`src/rtl/uart_rx_frame_ctrl.sv`:
```
// rtl/uart_rx_frame_ctrl.sv - frame parser and payload buffer behind a UART receiver
//
// Hunts for SYNC_BYTE, then parses ADDR, LEN, LEN payload bytes and CSUM,
// where CSUM = XOR(ADDR, LEN, payload). Verified payloads are drained on a
// valid/ready byte stream. Errors and dropped bytes are reported as
// registered one-cycle pulses.
//
// Ports:
//   clk          clock, rising edge
//   r_reset      synchronous active-high reset
//   i_rx_valid   one-cycle byte-ready pulse from the receiver
//   i_rx_data    received byte
//   o_valid      payload byte available downstream
//   i_ready      downstream accept
//   o_data       payload byte
//   o_last       final payload byte of the frame
//   o_addr       latched ADDR byte
//   o_len        latched LEN byte
//   o_frame_ok   pulse: frame verified
//   o_frame_err  pulse: frame discarded
//   o_err_code   1=LEN too large, 2=checksum mismatch, 3=timeout
//   o_overrun    pulse: byte dropped while draining
//   o_busy       controller is not hunting for sync

module uart_rx_frame_ctrl #(
    parameter int         MAX_LEN        = 16,
    parameter logic [7:0] SYNC_BYTE      = 8'hA5,
    parameter int         TIMEOUT_CYCLES = 436240
) (
    input  logic       clk,
    input  logic       r_reset,
    input  logic       i_rx_valid,
    input  logic [7:0] i_rx_data,
    output logic       o_valid,
    input  logic       i_ready,
    output logic [7:0] o_data,
    output logic       o_last,
    output logic [7:0] o_addr,
    output logic [7:0] o_len,
    output logic       o_frame_ok,
    output logic       o_frame_err,
    output logic [1:0] o_err_code,
    output logic       o_overrun,
    output logic       o_busy
);

    localparam int IW = $clog2(MAX_LEN + 1);
    // Buffer address width; idx never exceeds MAX_LEN-1 while writing.
    localparam int AW = (MAX_LEN > 1) ? $clog2(MAX_LEN) : 1;
    localparam int TW = (TIMEOUT_CYCLES > 1) ? $clog2(TIMEOUT_CYCLES) : 1;

    localparam logic [7:0]    MAX_LEN_B = 8'(MAX_LEN);
    localparam logic [TW-1:0] TMO_LAST  = TW'(TIMEOUT_CYCLES - 1);
    localparam logic [TW-1:0] TMO_ONE   = TW'(1);
    localparam logic [IW-1:0] IDX_ONE   = IW'(1);

    typedef enum logic [2:0] {
        S_HUNT    = 3'd0,
        S_ADDR    = 3'd1,
        S_LEN     = 3'd2,
        S_PAYLOAD = 3'd3,
        S_CSUM    = 3'd4,
        S_DRAIN   = 3'd5
    } state_t;

    state_t        state, state_next;
    logic [IW-1:0] idx, idx_next;
    logic [IW-1:0] rd_idx, rd_idx_next;
    logic [7:0]    xor_q, xor_next;
    logic [7:0]    addr_q, addr_next;
    logic [7:0]    len_q, len_next;
    logic [TW-1:0] tmo, tmo_next;
    logic          wr_en;
    logic          ok_next, err_next, ovr_next;
    logic [1:0]    code_next;
    logic          timed;
    logic          last_byte;

    logic [7:0] pbuf [0:MAX_LEN-1];

    // Only the header/payload/checksum phases are watched for stalls.
    assign timed = (state == S_ADDR) || (state == S_LEN) ||
                   (state == S_PAYLOAD) || (state == S_CSUM);

    assign last_byte = (8'(rd_idx) == (len_q - 8'd1));

    assign o_valid = (state == S_DRAIN);
    assign o_last  = (state == S_DRAIN) && last_byte;
    assign o_data  = (state == S_DRAIN) ? pbuf[rd_idx[AW-1:0]] : 8'h00;
    assign o_addr  = addr_q;
    assign o_len   = len_q;
    assign o_busy  = (state != S_HUNT);

    always_comb begin
        state_next  = state;
        idx_next    = idx;
        rd_idx_next = rd_idx;
        xor_next    = xor_q;
        addr_next   = addr_q;
        len_next    = len_q;
        wr_en       = 1'b0;
        ok_next     = 1'b0;
        err_next    = 1'b0;
        code_next   = 2'd0;
        ovr_next    = 1'b0;

        case (state)
            S_HUNT: begin
                if (i_rx_valid && (i_rx_data == SYNC_BYTE)) begin
                    state_next = S_ADDR;
                end
            end
            S_ADDR: begin
                if (i_rx_valid) begin
                    addr_next  = i_rx_data;
                    xor_next   = i_rx_data;
                    state_next = S_LEN;
                end
            end
            S_LEN: begin
                if (i_rx_valid) begin
                    len_next = i_rx_data;
                    xor_next = xor_q ^ i_rx_data;
                    idx_next = '0;
                    if (i_rx_data > MAX_LEN_B) begin
                        state_next = S_HUNT;
                        err_next   = 1'b1;
                        code_next  = 2'd1;
                    end else if (i_rx_data == 8'd0) begin
                        state_next = S_CSUM;
                    end else begin
                        state_next = S_PAYLOAD;
                    end
                end
            end
            S_PAYLOAD: begin
                if (i_rx_valid) begin
                    wr_en    = 1'b1;
                    xor_next = xor_q ^ i_rx_data;
                    if (8'(idx) == (len_q - 8'd1)) begin
                        idx_next   = '0;
                        state_next = S_CSUM;
                    end else begin
                        idx_next = idx + IDX_ONE;
                    end
                end
            end
            S_CSUM: begin
                if (i_rx_valid) begin
                    if (i_rx_data == xor_q) begin
                        ok_next    = 1'b1;
                        state_next = (len_q != 8'd0) ? S_DRAIN : S_HUNT;
                    end else begin
                        err_next   = 1'b1;
                        code_next  = 2'd2;
                        state_next = S_HUNT;
                    end
                end
            end
            S_DRAIN: begin
                // No backpressure upstream: anything arriving now is lost.
                ovr_next = i_rx_valid;
                if (i_ready) begin
                    if (last_byte) begin
                        rd_idx_next = '0;
                        state_next  = S_HUNT;
                    end else begin
                        rd_idx_next = rd_idx + IDX_ONE;
                    end
                end
            end
            default: begin
                state_next = S_HUNT;
            end
        endcase

        // A byte in the expiry cycle takes priority over the timeout.
        if (timed && (tmo == TMO_LAST) && !i_rx_valid) begin
            state_next = S_HUNT;
            idx_next   = '0;
            err_next   = 1'b1;
            code_next  = 2'd3;
        end

        if (!timed || i_rx_valid || (state_next != state)) begin
            tmo_next = '0;
        end else begin
            tmo_next = tmo + TMO_ONE;
        end
    end

    always_ff @(posedge clk) begin
        if (r_reset) begin
            state       <= S_HUNT;
            idx         <= '0;
            rd_idx      <= '0;
            xor_q       <= 8'h00;
            addr_q      <= 8'h00;
            len_q       <= 8'h00;
            tmo         <= '0;
            o_frame_ok  <= 1'b0;
            o_frame_err <= 1'b0;
            o_err_code  <= 2'd0;
            o_overrun   <= 1'b0;
        end else begin
            state       <= state_next;
            idx         <= idx_next;
            rd_idx      <= rd_idx_next;
            xor_q       <= xor_next;
            addr_q      <= addr_next;
            len_q       <= len_next;
            tmo         <= tmo_next;
            o_frame_ok  <= ok_next;
            o_frame_err <= err_next;
            o_err_code  <= code_next;
            o_overrun   <= ovr_next;
        end
    end

    // Payload storage carries no reset; contents are overwritten per frame.
    always_ff @(posedge clk) begin
        if (wr_en) begin
            pbuf[idx[AW-1:0]] <= i_rx_data;
        end
    end

endmodule

```
`config.mk`:
```
export PLATFORM = ihp-sg13g2
export DESIGN_NAME = uart_rx_frame_ctrl
export DESIGN_NICKNAME = d
export VERILOG_FILES = /design/src/rtl/uart_rx_frame_ctrl.sv
export SDC_FILE = /design/constraint.sdc
export NUM_CORES = 1
export LEC_CHECK = 0
export BUFFER_PORTS_ARGS = -buffer_cell sg13g2_buf_1
export CORE_MARGIN = 20
export CORE_UTILIZATION = 45
export DETAILED_ROUTE_END_ITERATION = 7
export GPL_TIMING_DRIVEN = 0
export PLACE_DENSITY = 0.65
export SYNTH_ARGS = -nofsm -noshare
export SYNTH_HDL_FRONTEND = slang
export SYNTH_SLANG_ARGS = --single-unit
```
`constraint.sdc`:
```
create_clock -name clk -period 1.45 [get_ports clk]
set_input_delay 0.0725 -clock clk [delete_from_list [all_inputs] [get_ports clk]]
set_output_delay 0.0725 -clock clk [all_outputs]
set_load 0.01 [all_outputs]
```
==> flow_summary.rst, run 1 <==
.. list-table::
   :header-rows: 1

   * - Metric
     - Value
   * - Run status
     - complete, but fails checks
   * - Violations in the final reports
     - fanout limit, setup timing
   * - Vias in the first global route
     - between 6000 and 7000
   * - Critical Path AT
     - ~1500 ps
   * - Critical Path, Cell by Cell
     - buf_8 > buf_16 > buf_2 > mux4_1 > mux4_1 > and2_1 > buf_2
   * - CTS Sinks
     - 193
   * - Pin slew with the least headroom to its limit
     - 501 ps
   * - Most used cells in the layout excluding fill and tap cells
     - 193 x tiehi, 187 x dfrbpq_1, 129 x mux2_1, 112 x buf_1, 59 x buf_8
   * - Final Routed Wirelength
     - 33800 µm
   * - FF/Latch Area
     - ~0.0095 mm²
   * - Largest buffer count on any clock path
     - 3
   * - Effective utilization at floorplan
     - between 40% and 50%
   * - Latest clock arrival within the worst-skew pair
     - 370 ps
   * - Slew Viols, Final
     - 0
   * - Area added between synthesis and finish
     - 24.6%
   * - Largest driver fanout on the critical path
     - 8
   * - Detailed-route via count
     - 6376
   * - Global-route wire length before repair
     - 50000 µm
   * - Most common cell after layout, fill and taps aside
     - tiehi
   * - Sum of overflow across all layers after global routing
     - 0
   * - Netlist area before placement
     - 0.0175 mm²
   * - Die Wd
     - 237 µm
   * - Final std cell area, no fill
     - 0.0218 mm²
   * - Final Critical Period
     - 1520 ps
   * - Final HPWL DP
     - 24200 µm
   * - Data required time at the worst endpoint
     - 1380 ps
   * - FF-to-FF End
     - pbuf[10][4]$_DFFE_PP_
   * - Pins over their fanout limit
     - 1
   * - Die footprint
     - 0.0562 mm²
   * - Beginning of the worst hold path
     - i_ready
   * - Worst hold path stage count
     - 5
   * - Peak VDD IR
     - between 10000 and 15000 µV
   * - GRT Overall Usage
     - 8.11%
   * - Stage delay of the slowest cell on the critical path
     - 240 ps
   * - R2R depth
     - 9
   * - Hold slack
     - 40.1 ps
   * - R2r setup slk
     - -10 ps
   * - Clk_skew
     - 7.42 ps
   * - Well Taps
     - 0
   * - Startpoint types
     - register
   * - Filler instances
     - 1914
   * - Count of final hold-check violations
     - 0
   * - Die boundary height
     - 237 µm
   * - Clock tree from TritonCTS
     - done
   * - Deepest level of the CTS H-tree
     - 5
   * - Crit end category
     - primary output
   * - Setup repair after global routing missed its margin
     - true
   * - Final GP Congestion
     - 0.501
   * - Number of different library cells in the post-synthesis netlist
     - 37
   * - Vias per cell
     - 5.67
   * - Final std cells w/o fill
     - 1124
   * - Number of routed nets with antenna violations
     - 0
   * - Count of standard-cell rows
     - 51
   * - DRC violation count after routing
     - 0
   * - Antenna diode count
     - 0
   * - Total of flip-flops plus latches after synthesis
     - 193
   * - Max-cap violations
     - 0
   * - Share of the clock period used by the worst path after layout
     - 105%
   * - Antenna violations before repair
     - 0
   * - Cell count after synthesis
     - 776
   * - Predominant post-synthesis flop cell
     - dfrbpq_1
   * - Critical path class
     - reg -> out
   * - Largest net degree at the start of global routing
     - 17
   * - Root buf cell
     - buf_8
   * - Type of the tightest min-delay check
     - in -> reg
   * - Startpoint of the most critical register-to-register path
     - state[2]$_SDFF_PP0_
   * - Cell Pwr Density
     - 565 mW/mm²
   * - Share of post-route cells with drive strength above 1
     - between 10 and 15%
   * - Remaining max-slew budget at the tightest pin
     - between 80 and 90%
   * - Hold Path End
     - rd_idx[0]$_SDFFE_PP0P_
   * - Core box area
     - 0.0379 mm²
   * - Violation count after the first detailed-routing iteration
     - between 200 and 250
   * - Length of the first detailed-routing pass in iterations
     - 4
   * - Leakage power
     - between 1000 and 1500 nW
   * - Critical Path Slowest Stage Cell
     - dfrbpq_2
   * - Final nets
     - around 1100
   * - I/O pin total
     - 44
   * - Inserted Clock Buffers
     - 49
   * - End-of-flow core utilization
     - 57.4%
   * - Final-report setup violation count
     - 11
   * - Sequential cell area fraction in the yosys report
     - 54.1%
   * - YS warnings
     - 1
   * - Total area of multi-input combinational cells
     - roughly 0.0072 mm²
   * - Clock-pin transition on the worst setup and hold timing paths
     - 30 ps
   * - Port Buf Inserts
     - 40
   * - Per-cell routed wire length
     - 30.1 µm
   * - Max Freq
     - 657 MHz
   * - Min setup slack post-route
     - -72.1 ps
   * - Number of placed cells counting well taps
     - between 1000 and 1500
   * - Placed Area
     - 0.0194 mm²
   * - Syn_area_per_cell
     - between 20 and 25 µm²
## worst max-delay path: cells and delay by family (launching register included)
| kind | cells | cell delay [ps] |
|---|---|---|
| buffers and inverters | 4 | 350 |
| flip-flops | 1 | 240 |
| multiplexers | 2 | 400 |
| AND/OR/NAND/NOR | 1 | 80 |
## cell families (layout without fill, tap and decap cells)
group | after synthesis | count (layout) | share of synthesized area, %
xor+xnor | 49 | 49 | 4.07
flops | 193 | 193 | 54.1
buf+inv | 91 | 247 | 5.20
simple gates | 222 | 222 | 11.5
other cells | 1 | 193 | 0.0415
compound gates | 50 | 50 | 2.84
mux | 170 | 170 | 22.2
## worst max path at each step
stage / cells past startpoint / end / slack, ps
detailed placement: 11 / tmo[3]$_SDFF_PP0_ / -410
global placement: 6 / o_data[3] / -30
global route: 6 / o_data[3] / -160
floorplan: 9 / register / 170
finish: 7 / o_data[1] / -70
CTS: 6 / o_data[3] / -150
## timing repair
action / in CTS / in global routing
setup endpoints to repair: 134 / 164
setup buffers: 15 / 23
hold buffers: 1 / 0
endpoints found under the hold margin: 1 / 0
gates resized for setup: 75 / 32
pin swaps: 16 / 21
## cell usage after synthesis (3+ instances only)
library cell,instances,area [µm²]
buf_1,41,298
nand2b_1,6,54.4
xnor2_1,27,392
and2_1,17,154
nand2_1,59,428
a22oi_1,3,32.5
buf_16,3,136
nor2b_1,18,163
buf_4,5,72.6
or3_1,3,38.1
a21o_1,3,38.1
nor2_1,50,363
nand3_1,8,72.6
mux4_1,40,1520
buf_8,5,118
a221oi_1,3,43.5
xor2_1,22,319
nor3_1,10,90.7
inv_1,14,76.2
buf_2,23,209
nor2_2,13,142
dfrbpq_1,193,9450
mux2_1,129,2340
nand4_1,10,109
a21oi_1,24,218
nor4_1,8,87.1
nand3b_1,4,50.8
o21ai_1,15,136
nor4_2,6,131
## sequential cells by signal, summed over array words and instances, names as in the netlist, named ones only
name	count
pbuf	128
tmo	19
o_addr	8
o_len	8
xor_q	8
idx	5
rd_idx	5
state	3
o_err_code	2
o_frame_err	1
o_frame_ok	1
o_overrun	1
## stage by stage
step | worst slack, ps | total power, W | TNS, ps
finish | -72.1 | 0.0123 | -387
global route | -161 | 0.0126 | -3110
CTS | -153 | 0.0124 | -911
detailed placement | -410 | 0.00745 | -14250
global placement | -32.8 | 0.00743 | -223
floorplan | 172 | 0.00738 | 0
## area by class of cell
type / instances / share of cell area (%)
Sequential cell: 193 / 43.5
Multi-Input combinational cell: 491 / 32.9
Buffer: 70 / 4.52
Clock inverter: 1 / 0.0250
Clock buffer: 49 / 6.91
Timing Repair Buffer: 113 / 5.36
Tie cell: 193 / 6.43
Inverter: 14 / 0.375
## routing by layer
| layer | wire (µm) | track usage (%) |
|---|---|---|
| Metal4 | 1010 | 0 |
| Metal2 | 16800 | 19.0 |
| Metal3 | 16000 | 13.9 |
| Metal5 | 0 | 0 |
## where the power goes
part,switching [W],internal [W],total [W]
Sequential,0.000000175,0.00721,0.00721
Combinational,0.000157,0.0000363,0.000193
Clock,0.00163,0.00328,0.00491
Total,0.00179,0.0105,0.0123
No activity file was read; power rests on OpenSTA's default activity.
==> run 2, diff against run 1 <==
Settings changed: SETUP_SLACK_MARGIN from default to 0.3.
==> run 2 against run 1 <==
The flow still finishes with violations (fanout limit, setup timing); register-to-register slack got worse by 130 ps; total power increased by 0.27%; flip-flop and latch count stayed put; setup slack worse by 70 ps; via count increased by 6.5%; wire length rose by 7.6%; hold slack gained 19 ps; combinational power up 8%; clock power is essentially flat; first-iteration DRC count grew 51%; sequential power hardly changed; largest power group unchanged.
==> flow_summary.rst, run 2 (synthesis gave the netlist of run 1 again) <==
.. list-table::
   :header-rows: 1

   * - Metric
     - Value
   * - Run status
     - complete, but fails checks
   * - Violations in the final reports
     - fanout limit, setup timing
   * - Share of the clock period used by the worst path after layout
     - 110%
   * - Cell Pwr Density
     - ~530 mW/mm²
   * - Pins over their fanout limit
     - 1
   * - Vias in the first global route
     - between 7000 and 8000
   * - Antenna diode count
     - 0
   * - Clock-pin transition on the worst setup and hold timing paths
     - approximately 30 ps
   * - Clock tree from TritonCTS
     - done
   * - Placed Area
     - 0.0196 mm²
   * - Deepest level of the CTS H-tree
     - 5
   * - Slew Viols, Final
     - 0
   * - CTS Sinks
     - 193
   * - Inserted Clock Buffers
     - a little under 50
   * - Critical path class
     - reg -> reg
   * - Detailed-route via count
     - 6792
   * - Core box area
     - 0.0379 mm²
   * - Most used cells in the layout excluding fill and tap cells
     - 193 x tiehi, 177 x dfrbpq_1, 135 x buf_1, 129 x mux2_1, 86 x buf_8
   * - Leakage power
     - 1100 nW
   * - DRC violation count after routing
     - 0
   * - Critical Path AT
     - ~1900 ps
   * - Final nets
     - 1210
   * - Final-report setup violation count
     - 25
   * - Effective utilization at floorplan
     - 46.1%
   * - Clk_skew
     - roughly 7.7 ps
   * - Crit end category
     - register
   * - Length of the first detailed-routing pass in iterations
     - 5
   * - Final std cells w/o fill
     - 1197
   * - Max-cap violations
     - 0
   * - GRT Overall Usage
     - roughly 8.5%
   * - Most common cell after layout, fill and taps aside
     - tiehi
   * - Root buf cell
     - buf_8
   * - Max Freq
     - roughly 630 MHz
   * - Worst hold path stage count
     - 3
   * - Filler instances
     - between 1500 and 2000
   * - Port Buf Inserts
     - 40
   * - Peak VDD IR
     - 6330 µV
   * - Share of post-route cells with drive strength above 1
     - 22.5%
   * - Largest buffer count on any clock path
     - 3
   * - Violation count after the first detailed-routing iteration
     - 364
   * - FF/Latch Area
     - 0.00948 mm²
   * - I/O pin total
     - 44
   * - Count of standard-cell rows
     - 51
   * - Largest net degree at the start of global routing
     - 17
   * - Antenna violations before repair
     - 0
   * - Combinational share of power
     - 1.7%
   * - Largest driver fanout on the critical path
     - 4
   * - Pin slew with the least headroom to its limit
     - 359 ps
   * - Number of placed cells counting well taps
     - between 1000 and 1500
   * - Final GP Congestion
     - a little over 0.5
   * - Global-route wire length before repair
     - roughly 53000 µm
   * - Well Taps
     - 0
   * - Fraction of power spent switching nets
     - 14.7%
   * - Min setup slack post-route
     - -142 ps
   * - Setup repair after global routing missed its margin
     - true
   * - Count of final hold-check violations
     - 0
   * - Number of routed nets with antenna violations
     - 0
   * - Clock group share of total power
     - 39.9%
   * - Final HPWL DP
     - 24100 µm
   * - Die footprint
     - 0.0562 mm²
   * - Sum of overflow across all layers after global routing
     - 0
   * - Data required time at the worst endpoint
     - around 1700 ps
   * - Final Critical Period
     - 1590 ps
   * - Latest clock arrival within the worst-skew pair
     - 370 ps
   * - Final std cell area, no fill
     - 0.0235 mm²
   * - Area added between synthesis and finish
     - 34.2%
   * - Max FFs per register
     - 128
   * - Total area of multi-input combinational cells
     - 0.00737 mm²
   * - R2R depth
     - 17
   * - Die Wd
     - 237 µm
   * - Internal power
     - 0.0105 W
   * - Startpoint types
     - register
   * - Flop pwr share
     - between 50% and 60%
   * - Remaining max-slew budget at the tightest pin
     - 85.7%
   * - Final Routed Wirelength
     - 36400 µm
   * - Per-cell routed wire length
     - 30.4 µm
   * - Vias per cell
     - 5.67
   * - Switching power total
     - about 0.0018 W
   * - Die boundary height
     - about 240 µm
   * - Tot Pwr
     - 0.0123 W
   * - Type of the tightest min-delay check
     - in -> reg
run 2: cell count changes in the layout (fill, tap and decap cells not counted), sizes merged:
cell / delta
buf: +72
dlygate4sd3: +1
run 2: worst paths after layout:
| kind | start | endpoint | slack (ps) |
|---|---|---|---|
| setup / recovery | state[0]$_SDFF_PP0_ | state[2]$_SDFF_PP0_ | -140 |
| hold reg to reg | o_addr[5]$_SDFFE_PP0P_ | o_addr[5]$_SDFFE_PP0P_ | 300 |
| setup reg to reg | state[0]$_SDFF_PP0_ | state[2]$_SDFF_PP0_ | -140 |
| hold / removal | i_rx_data[7] | pbuf[1][7]$_DFFE_PP_ | 60 |
run 2: repair_timing:
item | in CTS | in global routing
setup endpoints to repair | 195 | 202
gates resized for setup | 172 | 67
hold buffers | 2 | 0
setup buffers | 81 | 21
pin swaps | 53 | 30
hold endpoints to repair | 7 | 0
run 2: layer usage:
layer | routed length, µm | GRT usage [%] | up-vias | part of all wire [%]
Metal1 | - | - | 3555 | -
Metal2 | 19300 | 20.9 | 3070 | 53
Metal3 | 15900 | 13.8 | 163 | 44
Metal4 | 1170 | 0.211 | 4 | 3.2
Metal5 | 8 | 0 | - | 0.022
run 2: metrics by stage:
step                      setup TNS [ps]  util, %  hold slack [ps]  setup WS [ps]
after floorplan                        0        -              240            217
after global placement                 0     50.9              274           18.8
after detailed placement          -12770     51.5              280           -371
after CTS                           -640     60.1             26.8          -99.1
after global routing               -6980     61.8             64.7           -217
final                              -1000     61.8             58.9           -142
run 2: power groups by stage:
stage | logic, W | registers, W | clock network (W)
floorplan | 0.000114 | 0.00727 | 0
global placement | 0.000163 | 0.00727 | 0
detailed placement | 0.000184 | 0.00727 | 0
CTS | 0.000195 | 0.00721 | 0.00497
global route | 0.000235 | 0.00720 | 0.00518
finish | 0.000208 | 0.00721 | 0.00492
run 2: final cells by class:
type                    instances  share of cell area (%)
tie cells                     193                    5.97
plain buffers                  77                    5.77
inverters                      14                   0.441
repair buffers                179                    9.51
clock buffers                  49                    6.41
clock inverters                 1                  0.0232
multi-input cells             491                    31.4
flip-flops and latches        193                    40.4
run 2: worst max-delay path, stage by stage, from the launching register on:
cell and delay [ps]:
dfrbpq_2 190, buf_8 80, buf_8 70, nor2b_2 120
nand2_2 70, inv_2 40, buf_1 70, buf_2 70
buf_2 70, buf_2 70, buf_2 70, buf_1 70
buf_1 90, buf_1 90, buf_2 90, buf_1 80
nand2_2 60, a21oi_2 70
==> run 3, diff against run 2 <==
Settings changed: CORE_ASPECT_RATIO from default to 2, SLEW_MARGIN from default to 5.
==> run 3 against run 2 <==
The flow still finishes with violations (fanout limit, setup timing); utilization fell by 0.97 points; clock power about the same; wire length is 0.76% lower; cell area fell by 0.35%; critical path depth rose by 1; die area rose by 1.7%.
==> flow_summary.rst, run 3 (synthesis gave the netlist of run 1 again) <==
.. list-table::
   :header-rows: 1

   * - Metric
     - Value
   * - GRT Overall Usage
     - 8.62%
   * - Sum of overflow across all layers after global routing
     - 0
   * - Pin slew with the least headroom to its limit
     - between 300 and 400 ps
   * - End-of-flow core utilization
     - 60.9%
   * - Pins over their fanout limit
     - 1
   * - Clock tree from TritonCTS
     - done
   * - Number of routed nets with antenna violations
     - 0
   * - Area added between synthesis and finish
     - 33.7%
   * - Count of final hold-check violations
     - 0
   * - Leakage power
     - 1130 nW
   * - Inserted Clock Buffers
     - 49
   * - Length of the first detailed-routing pass in iterations
     - 4
   * - Slew Viols, Final
     - 0
   * - Crit end category
     - register
   * - Critical Path Slowest Stage Cell
     - dfrbpq_1
   * - Family with the most delay on the worst path
     - buffers and inverters
   * - Largest buffer count on any clock path
     - 3
   * - Latest clock arrival within the worst-skew pair
     - 380 ps
   * - Final Critical Period
     - 1580 ps
   * - Violations in the final reports
     - fanout limit, setup timing
   * - Largest driver fanout on the critical path
     - 2
   * - Most used cells in the layout excluding fill and tap cells
     - 193 x tiehi, 185 x dfrbpq_1, 130 x buf_1, 129 x mux2_1, 93 x buf_8
   * - Tot Pwr
     - 0.0123 W
   * - Startpoint types
     - register
   * - Remaining max-slew budget at the tightest pin
     - 85.9%
   * - Vias per cell
     - 5.82
   * - Setup repair after global routing missed its margin
     - true
   * - Root buf cell
     - buf_8
   * - Clock-pin transition on the worst setup and hold timing paths
     - approximately 30 ps
   * - Critical Path, Cell by Cell
     - buf_8 > buf_8 > buf_8 > buf_8 > nor2b_2 > nand2_2 > inv_2 > buf_1 > buf_1 > buf_1 > buf_1 > buf_1 > buf_1 > buf_1 > buf_1 > buf_2 > a221oi_1 > a21oi_1
   * - Die Wd
     - 179 µm
   * - DRC violation count after routing
     - 0
   * - Final nets
     - about 1200
   * - Final std cell area, no fill
     - 0.0234 mm²
   * - I/O pin total
     - 44
   * - Final Routed Wirelength
     - 36100 µm
   * - Detailed-route via count
     - 6936
   * - Die footprint
     - about 0.057 mm²
   * - Global-route wire length before repair
     - 53300 µm
   * - Antenna diode count
     - 0
   * - Share of the clock period used by the worst path after layout
     - 109%
   * - Placed Area
     - between 0.015 and 0.02 mm²
   * - Cell Pwr Density
     - 528 mW/mm²
   * - Violation count after the first detailed-routing iteration
     - 371
   * - Antenna violations before repair
     - 0
   * - Vias in the first global route
     - 7139
   * - Most common cell after layout, fill and taps aside
     - tiehi
   * - Type of the tightest min-delay check
     - in -> reg
   * - Final HPWL DP
     - 25800 µm
   * - Max Freq
     - 632 MHz
   * - Well Taps
     - 0
   * - Number of placed cells counting well taps
     - 1043
   * - CTS Sinks
     - around 190
   * - Final std cells w/o fill
     - ~1200
   * - Count of buffer and inverter cells on the critical path
     - 14
   * - Deepest level of the CTS H-tree
     - 5
   * - Data required time at the worst endpoint
     - between 1500 and 2000 ps
   * - Largest net degree at the start of global routing
     - 17
   * - Max FFs per register
     - approximately 130
   * - Core box area
     - 0.0384 mm²
   * - Critical Path AT
     - 1840 ps
   * - Critical path class
     - reg -> reg
   * - Setup slack after placement
     - -524 ps
   * - Stage delay of the slowest cell on the critical path
     - 180 ps
   * - Effective utilization at floorplan
     - 45.5%
   * - Min setup slack post-route
     - -133 ps
   * - Peak VDD IR
     - 7990 µV
   * - Final-report setup violation count
     - 98
   * - Clk_skew
     - 9.78 ps
   * - Count of standard-cell rows
     - 73
   * - Run status
     - complete, but fails checks
   * - Per-cell routed wire length
     - 30.3 µm
   * - Max-cap violations
     - 0
   * - Die boundary height
     - 319 µm
   * - Final GP Congestion
     - 0.502
   * - Share of post-route cells with drive strength above 1
     - a little over a fifth
   * - Most prevalent standard cell on the critical path
     - buf_1
   * - Port Buf Inserts
     - 40
run 3: metrics by stage:
step,setup TNS [ps],hold WS [ps]
2_1_floorplan,0,240
3_3_place_gp,-654,272
3_5_place_dp,-13150,280
4_1_cts,-1840,7.61
5_1_grt,-14900,41.8
6_report,-4280,53.9
run 3: final cells by class:
cell class / instances / area, µm²
Tie cell: 193 / 1400
Fill cell: 1853 / 15000
Clock inverter: 1 / 5.44
Clock buffer: 51 / 1520
Sequential cell: 193 / 9470
Buffer: 77 / 1360
Timing Repair Buffer: 172 / 2180
Multi-Input combinational cell: 491 / 7360
Inverter: 14 / 92.5
run 3: layer usage:
metal	vias up	wire length (µm)	global-route usage (%)
Metal5	-	0	0
Metal4	0	1460	0.522
Metal1	3549	-	-
Metal3	169	12600	11.0
Metal2	3218	22100	24.2
run 3: worst register-to-register path, delay by kind of cell (launching register included):
family | cells | stage delay (ps)
compound gates | 2 | 160
buf+inv | 14 | 970
flops | 1 | 180
simple gates | 2 | 170
run 3: final timing paths:
path,end,slack (ps),start,depth (start not counted)
setup / recovery,state[0]$_SDFF_PP0_,-130,state[1]$_SDFF_PP0_,18
hold / removal,state[0]$_SDFF_PP0_,50,i_rx_valid,4
setup reg to reg,state[0]$_SDFF_PP0_,-130,state[1]$_SDFF_PP0_,18
hold reg to reg,tmo[0]$_SDFF_PP0_,280,tmo[0]$_SDFF_PP0_,1
run 3: timing repair:
| action | CTS | global route |
|---|---|---|
| pin swaps | 43 | 42 |
| hold endpoints to repair | 2 | 6 |
| hold buffers | 1 | 1 |
| setup endpoints to repair | 194 | 203 |
| gates resized for setup | 158 | 65 |
| setup buffers | 81 | 14 |
run 3: power by group:
group	total (W)	switching (W)	internal [W]
registers	0.00721	0.000000162	0.00721
clock network	0.00492	0.00163	0.00329
logic	0.000202	0.000161	0.0000413
